$ cat src/rtl/hl_instr_arbiter_pkg.sv
// hl_instr_arbiter_pkg: shared types, opcodes and helpers for the high/low CPU instruction arbiter
package hl_instr_arbiter_pkg;
    typedef logic [11:0] instr_t;
    typedef logic req_id_t;
    typedef enum logic {UNLOCKED, LOCKED} lock_state_t;
    localparam logic [2:0] ILLEGAL_OPCODE = 3'b111;
    localparam logic [2:0] SKIP_OPCODE = 3'b110;
    function automatic logic [2:0] opcode(input instr_t i);
        return i[11:9];
    endfunction
    function automatic logic is_skip(input instr_t i);
        return opcode(i) == SKIP_OPCODE;
    endfunction
    function automatic logic is_illegal(input instr_t i);
        return opcode(i) == ILLEGAL_OPCODE;
    endfunction
endpackage

$ cat src/rtl/hl_instr_arbiter_fifo.sv
// hl_instr_fifo: synchronous instr_t FIFO
// ports: clk, rst_n (async low); push/din in; pop in, dout = head; full, empty, count status
module hl_instr_fifo
    import hl_instr_arbiter_pkg::*;
#(
    parameter int DEPTH = 2
) (
    input  logic                   clk,
    input  logic                   rst_n,
    input  logic                   push,
    input  instr_t                 din,
    input  logic                   pop,
    output instr_t                 dout,
    output logic                   full,
    output logic                   empty,
    output logic [$clog2(DEPTH):0] count
);
    localparam int AW = $clog2(DEPTH);
    localparam int CW = AW + 1;
    instr_t mem [DEPTH];
    logic [AW-1:0] wr_ptr, rd_ptr;
    logic do_push, do_pop;
    assign full = count == CW'(DEPTH);
    assign empty = count == '0;
    assign do_push = push & !full;
    assign do_pop = pop & !empty;
    assign dout = mem[rd_ptr];
    always_ff @(posedge clk or negedge rst_n) begin
        if (!rst_n) begin
            wr_ptr <= '0;
            rd_ptr <= '0;
            count <= '0;
        end else begin
            wr_ptr <= wr_ptr + AW'(do_push);
            rd_ptr <= rd_ptr + AW'(do_pop);
            count <= count + CW'(do_push) - CW'(do_pop);
        end
    end
    always_ff @(posedge clk) begin
        if (do_push) mem[wr_ptr] <= din;
    end
endmodule

$ cat src/rtl/hl_instr_arbiter.sv
// hl_instr_arbiter: round-robin share of the CPU instruction port between two requesters with SKIP_NEXT lock
// ports: reqN_valid/reqN_ready/reqN_instr per requester; cpu_valid/cpu_ready/cpu_instr/cpu_src to the CPU;
//        lock_active = SKIP_NEXT lock held; illegal[N] = one-cycle pulse when requester N drops an opcode-111 instruction
module hl_instr_arbiter
    import hl_instr_arbiter_pkg::*;
#(
    parameter int FIFO_DEPTH = 2
) (
    input  logic       clk,
    input  logic       rst_n,
    input  logic       req0_valid,
    output logic       req0_ready,
    input  instr_t     req0_instr,
    input  logic       req1_valid,
    output logic       req1_ready,
    input  instr_t     req1_instr,
    output logic       cpu_valid,
    input  logic       cpu_ready,
    output instr_t     cpu_instr,
    output req_id_t    cpu_src,
    output logic       lock_active,
    output logic [1:0] illegal
);
    localparam int CW = $clog2(FIFO_DEPTH) + 1;
    instr_t head [2];
    logic [CW-1:0] count [2];
    logic [1:0] full, empty, push, pop, bad, elig, cand;
    logic stage_free, grant;
    req_id_t gid, owner, rr_ptr;
    lock_state_t lock_st;
    instr_t gnt_instr;
    assign req0_ready = count[0] < CW'(FIFO_DEPTH);
    assign req1_ready = count[1] < CW'(FIFO_DEPTH);
    assign push = {req1_valid & !full[1], req0_valid & !full[0]};
    hl_instr_fifo #(.DEPTH(FIFO_DEPTH)) u_fifo0 (
        .clk(clk), .rst_n(rst_n), .push(push[0]), .din(req0_instr), .pop(pop[0]),
        .dout(head[0]), .full(full[0]), .empty(empty[0]), .count(count[0])
    );
    hl_instr_fifo #(.DEPTH(FIFO_DEPTH)) u_fifo1 (
        .clk(clk), .rst_n(rst_n), .push(push[1]), .din(req1_instr), .pop(pop[1]),
        .dout(head[1]), .full(full[1]), .empty(empty[1]), .count(count[1])
    );
    // Illegal heads are flushed whenever present, independent of lock and output stage.
    assign bad = {!empty[1] & is_illegal(head[1]), !empty[0] & is_illegal(head[0])};
    assign elig = lock_st == LOCKED ? (owner ? 2'b10 : 2'b01) : 2'b11;
    assign cand = ~empty & ~bad & elig;
    assign stage_free = !cpu_valid | cpu_ready;
    assign grant = stage_free & |cand;
    assign gid = cand[rr_ptr] ? rr_ptr : ~rr_ptr;
    assign gnt_instr = head[gid];
    assign pop = bad | {grant & gid, grant & ~gid};
    always_ff @(posedge clk or negedge rst_n) begin
        if (!rst_n) begin
            cpu_valid <= 1'b0;
            cpu_instr <= '0;
            cpu_src <= '0;
            lock_st <= UNLOCKED;
            lock_active <= 1'b0;
            owner <= '0;
            rr_ptr <= '0;
            illegal <= '0;
        end else begin
            illegal <= bad;
            if (stage_free) cpu_valid <= grant;
            if (grant) begin
                cpu_instr <= gnt_instr;
                cpu_src <= gid;
                // A locked grant always comes from the owner, so owner reload is harmless.
                owner <= gid;
                lock_st <= is_skip(gnt_instr) ? LOCKED : UNLOCKED;
                lock_active <= is_skip(gnt_instr);
                if (lock_st == UNLOCKED) rr_ptr <= ~gid;
            end
        end
    end
endmodule

$ cat config.mk
export PLATFORM = ihp-sg13g2
export DESIGN_NAME = hl_instr_arbiter
export DESIGN_NICKNAME = d
export VERILOG_FILES = /design/src/rtl/hl_instr_arbiter_pkg.sv /design/src/rtl/hl_instr_arbiter_fifo.sv /design/src/rtl/hl_instr_arbiter.sv
export SDC_FILE = /design/constraint.sdc
export NUM_CORES = 1
export LEC_CHECK = 0
export BUFFER_PORTS_ARGS = -buffer_cell sg13g2_buf_1
export CAP_MARGIN = 25
export CORE_UTILIZATION = 39
export DETAILED_ROUTE_END_ITERATION = 12
export PLACE_DENSITY_LB_ADDON = 0.05
export SLEW_MARGIN = 20
export SYNTH_ARGS = -nofsm -noshare
export SYNTH_HDL_FRONTEND = slang
export SYNTH_HIERARCHICAL = 1
export SYNTH_SLANG_ARGS = --single-unit
$ cat constraint.sdc
create_clock -name clk -period 2 [get_ports clk]
set_input_delay 0.6 -clock clk [delete_from_list [all_inputs] [get_ports clk]]
set_output_delay 0.6 -clock clk [all_outputs]
set_load 0.02 [all_outputs]
==> summary by stage, run 1 <==
Synth
Synthesis produced a netlist whose cell count is 257. After synthesis the cells add up to 6320 µm². The cell taking the most area after synthesis is dfrbpq_1.

The synthesis-stage register bit count is 74. The average footprint of a synthesized cell is 24.6 µm². The share of the synthesized area in the top cell type is 0.574. The number of warnings issued by yosys is 5. The proportion of synthesized chip area in sequential cells is 0.574. The number of distinct library cell variants in the gate-level netlist after synthesis is 26. After synthesis, the cell types taking the most area are dfrbpq_1 57%, mux2_1 26%, buf_8 1.5%. For this run, the leading register cell type out of synthesis is dfrbpq_1.

Cells and area
After filler insertion, the fill cell instance count of the layout stands at 908. The area taken by flip-flops and latches is 3630 µm². The share of layout cells above drive strength 1 is 0.100. The area taken by multi-input logic gates is 2450 µm².

From synthesis to final layout, the design area changed by 16.7%. With fillers left out, the area of the finished cells amounts to ~7400 µm². The finished layout holds 379 standard cells, fillers aside. The antenna cell count is 0. After the last flow step, the layout net total stands at 404. At the end of the flow the core is filled with cells to 0.466.

Timing
The summed negative setup slack over all endpoints is 0 ps. The number of endpoints failing setup at the final stage is 0. The headroom to the max-slew limit is 0.851.

Derived from the worst setup path, the maximum achievable clock frequency is approximately 650 MHz. The count of endpoints failing hold in the final timing report is 0. Setup repair after global routing left no endpoint under its margin. The clock skew after layout is 4.16 ps. The number of max-fanout violations in the final report is 1. The final max-slew violation count was 0. The smallest clock period supported by the final layout is computed as 1540 ps. The transition time of the tightest slew-check pin is about 370 ps. The final clock period utilization by the worst path is 0.772. The minimum setup slack in the final design is around 460 ps.

Floorplan
The die footprint is roughly 26000 µm². The core outline area is 15800 µm². The count of standard-cell rows is 33. The number of primary I/O pins is 48. The initial utilization of the core area, before any placement, comes to 0.400. The floorplan step set the die width to 162 µm. For this floorplan the total number of well-tap instances is 0. The die is 162 µm tall.

Detailed routing
The total wirelength of the detailed-routed design is between 9000 and 10000 µm. For this run, design rule violations remaining after detail routing come to 0. The routed design uses 4610 µm of Metal3 wire.

The total iterations of the first detailed-routing run is 4. In this run the remaining antenna-violating nets after routing total 0. After the first detailed-routing iteration, the DRC count stood at ~100. The detailed-route vias per instance is 5.54.

Dividing the detail-routed wire length by the instance count gives 26.0 µm. In the detailed route, the total length drawn on Metal4 is between 50 and 60 µm. The number of vias in the routed layout is 2100. The wire length the detailed router placed on Metal2 is slightly above 5000 µm.

Global route
The first global-routing pass estimated 15500 µm of wire. The initial antenna violation count was 0. The number of global-route vias before repair is 2373. The maximum number of pins on one net before global-route repair is 17. The total track usage is 0.0542. The residual overflow from global routing is 0.

Clock network
The count of hold-fix buffers inserted at cts is 0. The root buffer cell chosen for the clock tree is buf_4. The number of clock buffers inserted by TritonCTS is 17.

The depth of the CTS H-tree is 4. TritonCTS built the clock tree. In this run the post-CTS setup repair buffer count came out at 0. The tree built by TritonCTS fans out to 74 sinks.

After clock tree synthesis, the repair step resized 0 gates. The clock-pin slew on the worst setup and hold paths is approximately 30 ps. The worst-skew pair later-pin latency is ~330 ps. The maximum buffer depth of the clock tree is 2.

Critical path
The worst register-to-register path has a depth of 7. In this run the worst setup path begins at u_fifo0/rd_ptr. STA classifies the critical path startpoint as a flop. The start of the worst register-to-register path is u_fifo0/rd_ptr. The capture instance of the worst register-to-register path is cpu_instr[3]. The type of element capturing the critical path is a flop. The worst register-to-register path has a setup slack of 460 ps. The critical path start-end classification is reg2reg. In this run the worst setup path terminates at cpu_instr[3]. The endpoint required time on the critical path is ~2200 ps. The worst path arrival time is 1760 ps. Of all nets on the critical path, the largest fanout is 8.

Run
Across the run, the number of max-cap violations was 0.

Status
The checks that failed: fanout limit. The flow ran to the end, but the final reports show violations.

Place
Timing analysis after detailed placement gives a worst setup slack of 370 ps. The number of input and output port buffers inserted is 47. In this run the cell area measured after placement is 6950 µm².

Detailed placement finished with a half-perimeter wire length of 7570 µm. The weighted congestion at the end of routability-driven global placement is 0.471. The placed cell count is between 300 and 400.

Pwr
Power spread over the standard cell area amounts to 887 nW/µm². The leakage power is 571 nW. Across the VDD grid, the largest voltage drop is 0.00743 V.

Hold path
The type of the tightest min-delay check is reg2reg.
[worst min-delay path by stage]
| stage | endpoint | slack (ps) | start | cells after the start |
|---|---|---|---|---|
| after floorplan | u_fifo0/wr_ptr | 280 | u_fifo0/wr_ptr | 1 |
| after global placement | cpu_instr[10] | 290 | cpu_instr[10] | 2 |
| after detailed placement | cpu_instr[10] | 290 | cpu_instr[10] | 2 |
| after CTS | cpu_instr[10] | 310 | cpu_instr[10] | 2 |
| after global routing | u_fifo1/mem[1][6] | 330 | u_fifo1/mem[1][6] | 1 |
| final | cpu_instr[10] | 300 | cpu_instr[10] | 2 |
[state kept, by name, indices dropped and copies added (netlist names)]
name and flops:
u_fifo0/mem 24, u_fifo1/count 2, u_fifo1/wr_ptr 1, u_fifo1/rd_ptr 1, u_fifo1/mem 24, u_fifo0/rd_ptr 1, u_fifo0/wr_ptr 1, cpu_src 1
cpu_instr 12, lock_st 1, u_fifo0/count 2, cpu_valid 1, rr_ptr 1, illegal 2
[synth_stat cells, types with 5 or more instances]
master,number
a21o_1,5
nor2b_1,6
nand2b_1,6
o21ai_1,8
nand3_1,7
dfrbpq_1,74
nor2_1,7
a21oi_1,8
inv_1,6
mux2_1,92
[per-layer routing]
layer / share of wire / vias to the layer above / global-route usage
Metal2: 0.53 / 925 / 0.126
Metal5: 0 / - / 0
Metal1: - / 1161 / -
Metal4: 0.0053 / 0 / 0
Metal3: 0.47 / 14 / 0.0941
[through the flow]
step           hold slack (ps)  power, mW
5_1_grt                    325       6.93
3_3_place_gp               293       5.58
6_report                   299       6.54
3_5_place_dp               294       5.59
4_1_cts                    306       6.62
2_1_floorplan              279       5.19
[critical path, cell delays in order (launching register included)]
cell and delay (ps):
dfrbpq_1 280, mux2_1 180, nand3_1 200, a21oi_2 110
a21o_1 170, buf_2 180, mux2_1 190, mux2_1 120
[placed cells by master (no fill, tap or decap), drive strengths merged]
cell type,n
mux2,96
and3,3
dfrbpq,74
nand2b,8
buf,79
nor3,2
nand3b,2
nor2,7
nand2,3
nand3,7
a21oi,11
a21o,5
inv,14
xnor2,4
and2,2
o21ai,8
tiehi,48
nor2b,6
[area by class of cell]
cell class | count | area share
tie cells | 48 | 0.0472
clock inverters | 6 | 0.00443
multi-input cells | 164 | 0.332
inverters | 8 | 0.00738
flip-flops and latches | 74 | 0.492
repair buffers | 62 | 0.0642
clock buffers | 17 | 0.0531
[report_power, final]
group / switching (mW) / internal [mW]
combinational: 0.905 / 1.28
clock: 0.394 / 0.611
sequential: 0.297 / 3.05
total: 1.60 / 4.94
[logic make-up after synthesis]
| family | after synthesis | share of synthesized area |
|---|---|---|
| muxes | 96 | 0.277 |
| DFF | 74 | 0.574 |
| and+or+nand+nor | 40 | 0.0614 |
| AOI/OAI and AO/OA | 24 | 0.0399 |
| buffers and inverters | 17 | 0.0367 |
| xor gates and xnor gates | 4 | 0.00919 |
| other | 2 | 0.00230 |
No activity file was read; power rests on OpenSTA's default activity.
==> run 2, diff against run 1 <==
==> constraint.sdc (replaced) <==
create_clock -name clk -period 1.35 [get_ports clk]
set_input_delay 0.405 -clock clk [delete_from_list [all_inputs] [get_ports clk]]
set_output_delay 0.405 -clock clk [all_outputs]
set_load 0.02 [all_outputs]
==> run 2 against run 1 <==
The run still ends with fanout limit unresolved. Sequential power increased by 48%. Die area unchanged. Sequential share of layout area decreased by 2.1 points.
==> summary by stage, run 2 (synthesis gave the netlist of run 1 again) <==
Status
Outcome: finished with violations (unchanged). Violated checks: fanout limit (unchanged).

Floorplan
The number of primary I/O pins is 48 (unchanged). The core outline area is 15800 µm² (unchanged). The width of the die is 162 µm (unchanged). The die footprint is 26300 µm² (unchanged). The well-tap cell count is 0 (unchanged). The height of the die is 162 µm (unchanged). The effective utilization at floorplan was 0.400 (unchanged). The count of standard-cell rows is 33 (unchanged).

Critical path
The endpoint required time on the critical path is 1570 ps (was 2210 ps). The critical path start-end classification was reg2reg (unchanged). The start of the worst register-to-register path is u_fifo0/rd_ptr (unchanged). The largest fanout on the critical path is 4 (was 8). The worst path arrival time came to 1500 ps (was 1760 ps). The setup slack of the most critical reg-to-reg path came to 70 ps (was 460 ps). The length in cells of the worst reg-to-reg path is 7 (unchanged). The sort of element at the start of the critical path was a flop (unchanged). The type of element capturing the critical path is a flop (unchanged).

The capture instance of the worst register-to-register path is cpu_instr[11] (was cpu_instr[3]).

Global route
The global-route wire length before repair is 15800 µm (was 15500 µm). The initial antenna violation count is 0 (unchanged). The maximum number of pins on one net before global-route repair was 17 (unchanged). The residual overflow from global routing is 0 (unchanged). The total track usage came to 0.0549 (was 0.0542). The number of global-route vias before repair is 2417 (was 2373).

Pwr
The leakage power is 548 nW (was 571 nW). The total power per unit cell area is 1310 nW/µm² (was 887 nW/µm²). The peak supply drop is 0.0137 V (was 0.00743 V). The relative contribution of the clock network to total power is 0.157 (was 0.154).

The internal portion of total power is 7.66 mW (was 4.94 mW). The proportion of total power due to net switching was 0.240 (was 0.244). The net load switching power was 2.41 mW (was 1.60 mW). The combinational power share is 0.352 (was 0.335).

The total power is 10.1 mW (was 6.54 mW). The part of the total power dissipated in sequential elements was 0.491 (was 0.512).

Place
The area after detailed placement is 7170 µm² (was 6950 µm²). The post-DP HPWL came to 7800 µm (was 7570 µm). The pre-CTS setup slack was 41.7 ps (was 370 ps).

The placed cell count came to 380 (was 356). The weighted congestion at the end of routability-driven global placement came to 0.476 (was 0.471). The number of input and output port buffers inserted was 47 (unchanged).

Cells and area
The filler cell count in the final layout is 922 (was 908). Registers with the most flip-flops: u_fifo0/mem x24, u_fifo1/mem x24, cpu_instr x12 (unchanged). Commonest non-fill, non-tap cells in the layout: 92 x mux2_1, 88 x buf_1, 72 x dfrbpq_1, 48 x tiehi, 20 x buf_8 (was 92 x mux2_1, 74 x dfrbpq_1, 57 x buf_1, 48 x tiehi, 17 x buf_8).

The antenna cell count is 0 (unchanged). The share of layout cells above drive strength 1 came to 0.118 (was 0.100). The commonest non-fill, non-tap cell in the layout is mux2_1 (unchanged). The post-route standard cell area excluding fillers is 7710 µm² (was 7370 µm²). The count of nets after finishing is 432 (was 404).

The layout-stage area growth over the synthesis result is 21.9% (was 16.7%). The final standard cell utilization of the core is 0.487 (was 0.466). The final cell count without fillers was 415 (was 379).

Hold path
The capture endpoint of the worst hold path is u_fifo1/mem[1][4] (was cpu_instr[10]). The number of instances on the worst hold path came to 2 (unchanged). The type of the tightest min-delay check is in2reg (was reg2reg). The critical hold path startpoint is req1_instr[4] (was cpu_instr[10]).

Timing
The headroom to the max-slew limit is 0.903 (was 0.851). The final max-slew violation count came to 0 (unchanged). The number of max-fanout violations in the final report is 1 (unchanged).

The number of endpoints failing setup at the final stage is 0 (unchanged). The final clock period utilization by the worst path is 0.949 (was 0.772). The count of endpoints failing hold in the final timing report was 0 (unchanged). The transition time of the tightest slew-check pin is 243 ps (was 373 ps).

Setup repair after global routing missed its margin: yes (was no). The final critical delay including setup and external delays is 1280 ps (was 1540 ps). The top achievable clock speed came to 780 MHz (was 648 MHz). The minimum setup slack in the final design came to 68.3 ps (was 456 ps). The clock skew after layout came to 5.58 ps (was 4.16 ps).

Clock network
The depth of the CTS H-tree is 4 (unchanged). The maximum buffer depth of the clock tree is 2 (unchanged). The count of hold-fix buffers inserted at cts came to 0 (unchanged).

The worst-skew pair later-pin latency is 330 ps (about the same). The number of clock buffers inserted by TritonCTS is 17 (unchanged). The clock root buffer is buf_4 (unchanged). The clock-pin slew on the worst setup and hold paths is 30 ps (about the same).

The number of clock sinks is 74 (unchanged). The clock tree from TritonCTS is built (unchanged).

Detailed routing
The average wire per standard cell is 23.9 µm (was 26.0 µm). The total iterations of the first detailed-routing run is 4 (unchanged). The count of antenna-violating nets left after detailed routing is 0 (unchanged). The DRC violation count after routing is 0 (unchanged). The number of vias in the routed layout came to 2165 (was 2100). The total wirelength of the detailed-routed design is 9940 µm (was 9860 µm).

The starting DRC count in detailed routing is 67 (was 104). The detailed-route vias per instance came to 5.22 (was 5.54).

Run
The number of violations of the max-capacitance limit came to 0 (unchanged).
==> run 2: cell types whose count changed in the layout (fill, tap and decap cells not counted), sizes merged <==
cell  delta
buf     +36
==> run 2: metal layers <==
metal / routed length [µm] / track usage / part of all wire / up-vias
Metal5: 0 / 0 / 0 / -
Metal4: 23 / 0 / 0.0023 / 0
Metal3: 4470 / 0.0903 / 0.45 / 4
Metal2: 5440 / 0.134 / 0.55 / 932
Metal1: - / - / - / 1229
==> run 2: final cells by class <==
cell class	count	area (µm²)	share of cell area
Sequential cell	74	3630	0.471
Multi-Input combinational cell	164	2460	0.319
Tie cell	48	348	0.0452
Clock buffer	25	450	0.0584
Inverter	8	54.4	0.00706
Timing Repair Buffer	90	735	0.0954
Clock inverter	6	32.7	0.00424
==> run 2: critical path, cell delays in order (launching register included) <==
cell and delay (ps):
dfrbpq_2 200, mux2_1 150, nand3_1 190, a21oi_2 110, a21o_2 110, buf_1 120
mux2_1 180, mux2_1 110
==> run 2: power by group through the flow <==
stage / Combinational (mW) / Sequential [mW] / Clock, mW
after floorplan: 2.80 / 4.98 / 0
after global placement: 3.47 / 5.00 / 0
after detailed placement: 3.50 / 5.00 / 0
after CTS: 3.51 / 4.97 / 1.63
after global routing: 3.91 / 5.05 / 1.72
final: 3.55 / 4.94 / 1.58
==> run 2: worst max-delay path by stage <==
stage	cells after the start	end	slack [ps]	start
2_1_floorplan	10	u_fifo0/count[1]	-110	u_fifo0/rd_ptr
4_1_cts	7	cpu_instr[8]	40	u_fifo0/rd_ptr
6_report	7	cpu_instr[11]	70	u_fifo0/rd_ptr
3_5_place_dp	7	cpu_instr[6]	40	u_fifo0/rd_ptr
5_1_grt	9	u_fifo0/count[1]	-30	u_fifo1/rd_ptr
3_3_place_gp	6	u_fifo1/mem[0][1]	70	req1_valid
==> run 2: repair_timing <==
item,CTS,global route
resized for setup,0,6
setup endpoints to repair,0,18
setup buffers,0,4
==> run 2: stage by stage <==
step | hold WS, ps | setup TNS [ps]
2_1_floorplan | 279 | -490
3_3_place_gp | 293 | 0
3_5_place_dp | 300 | 0
4_1_cts | 257 | 0
5_1_grt | 241 | -62.8
6_report | 269 | 0
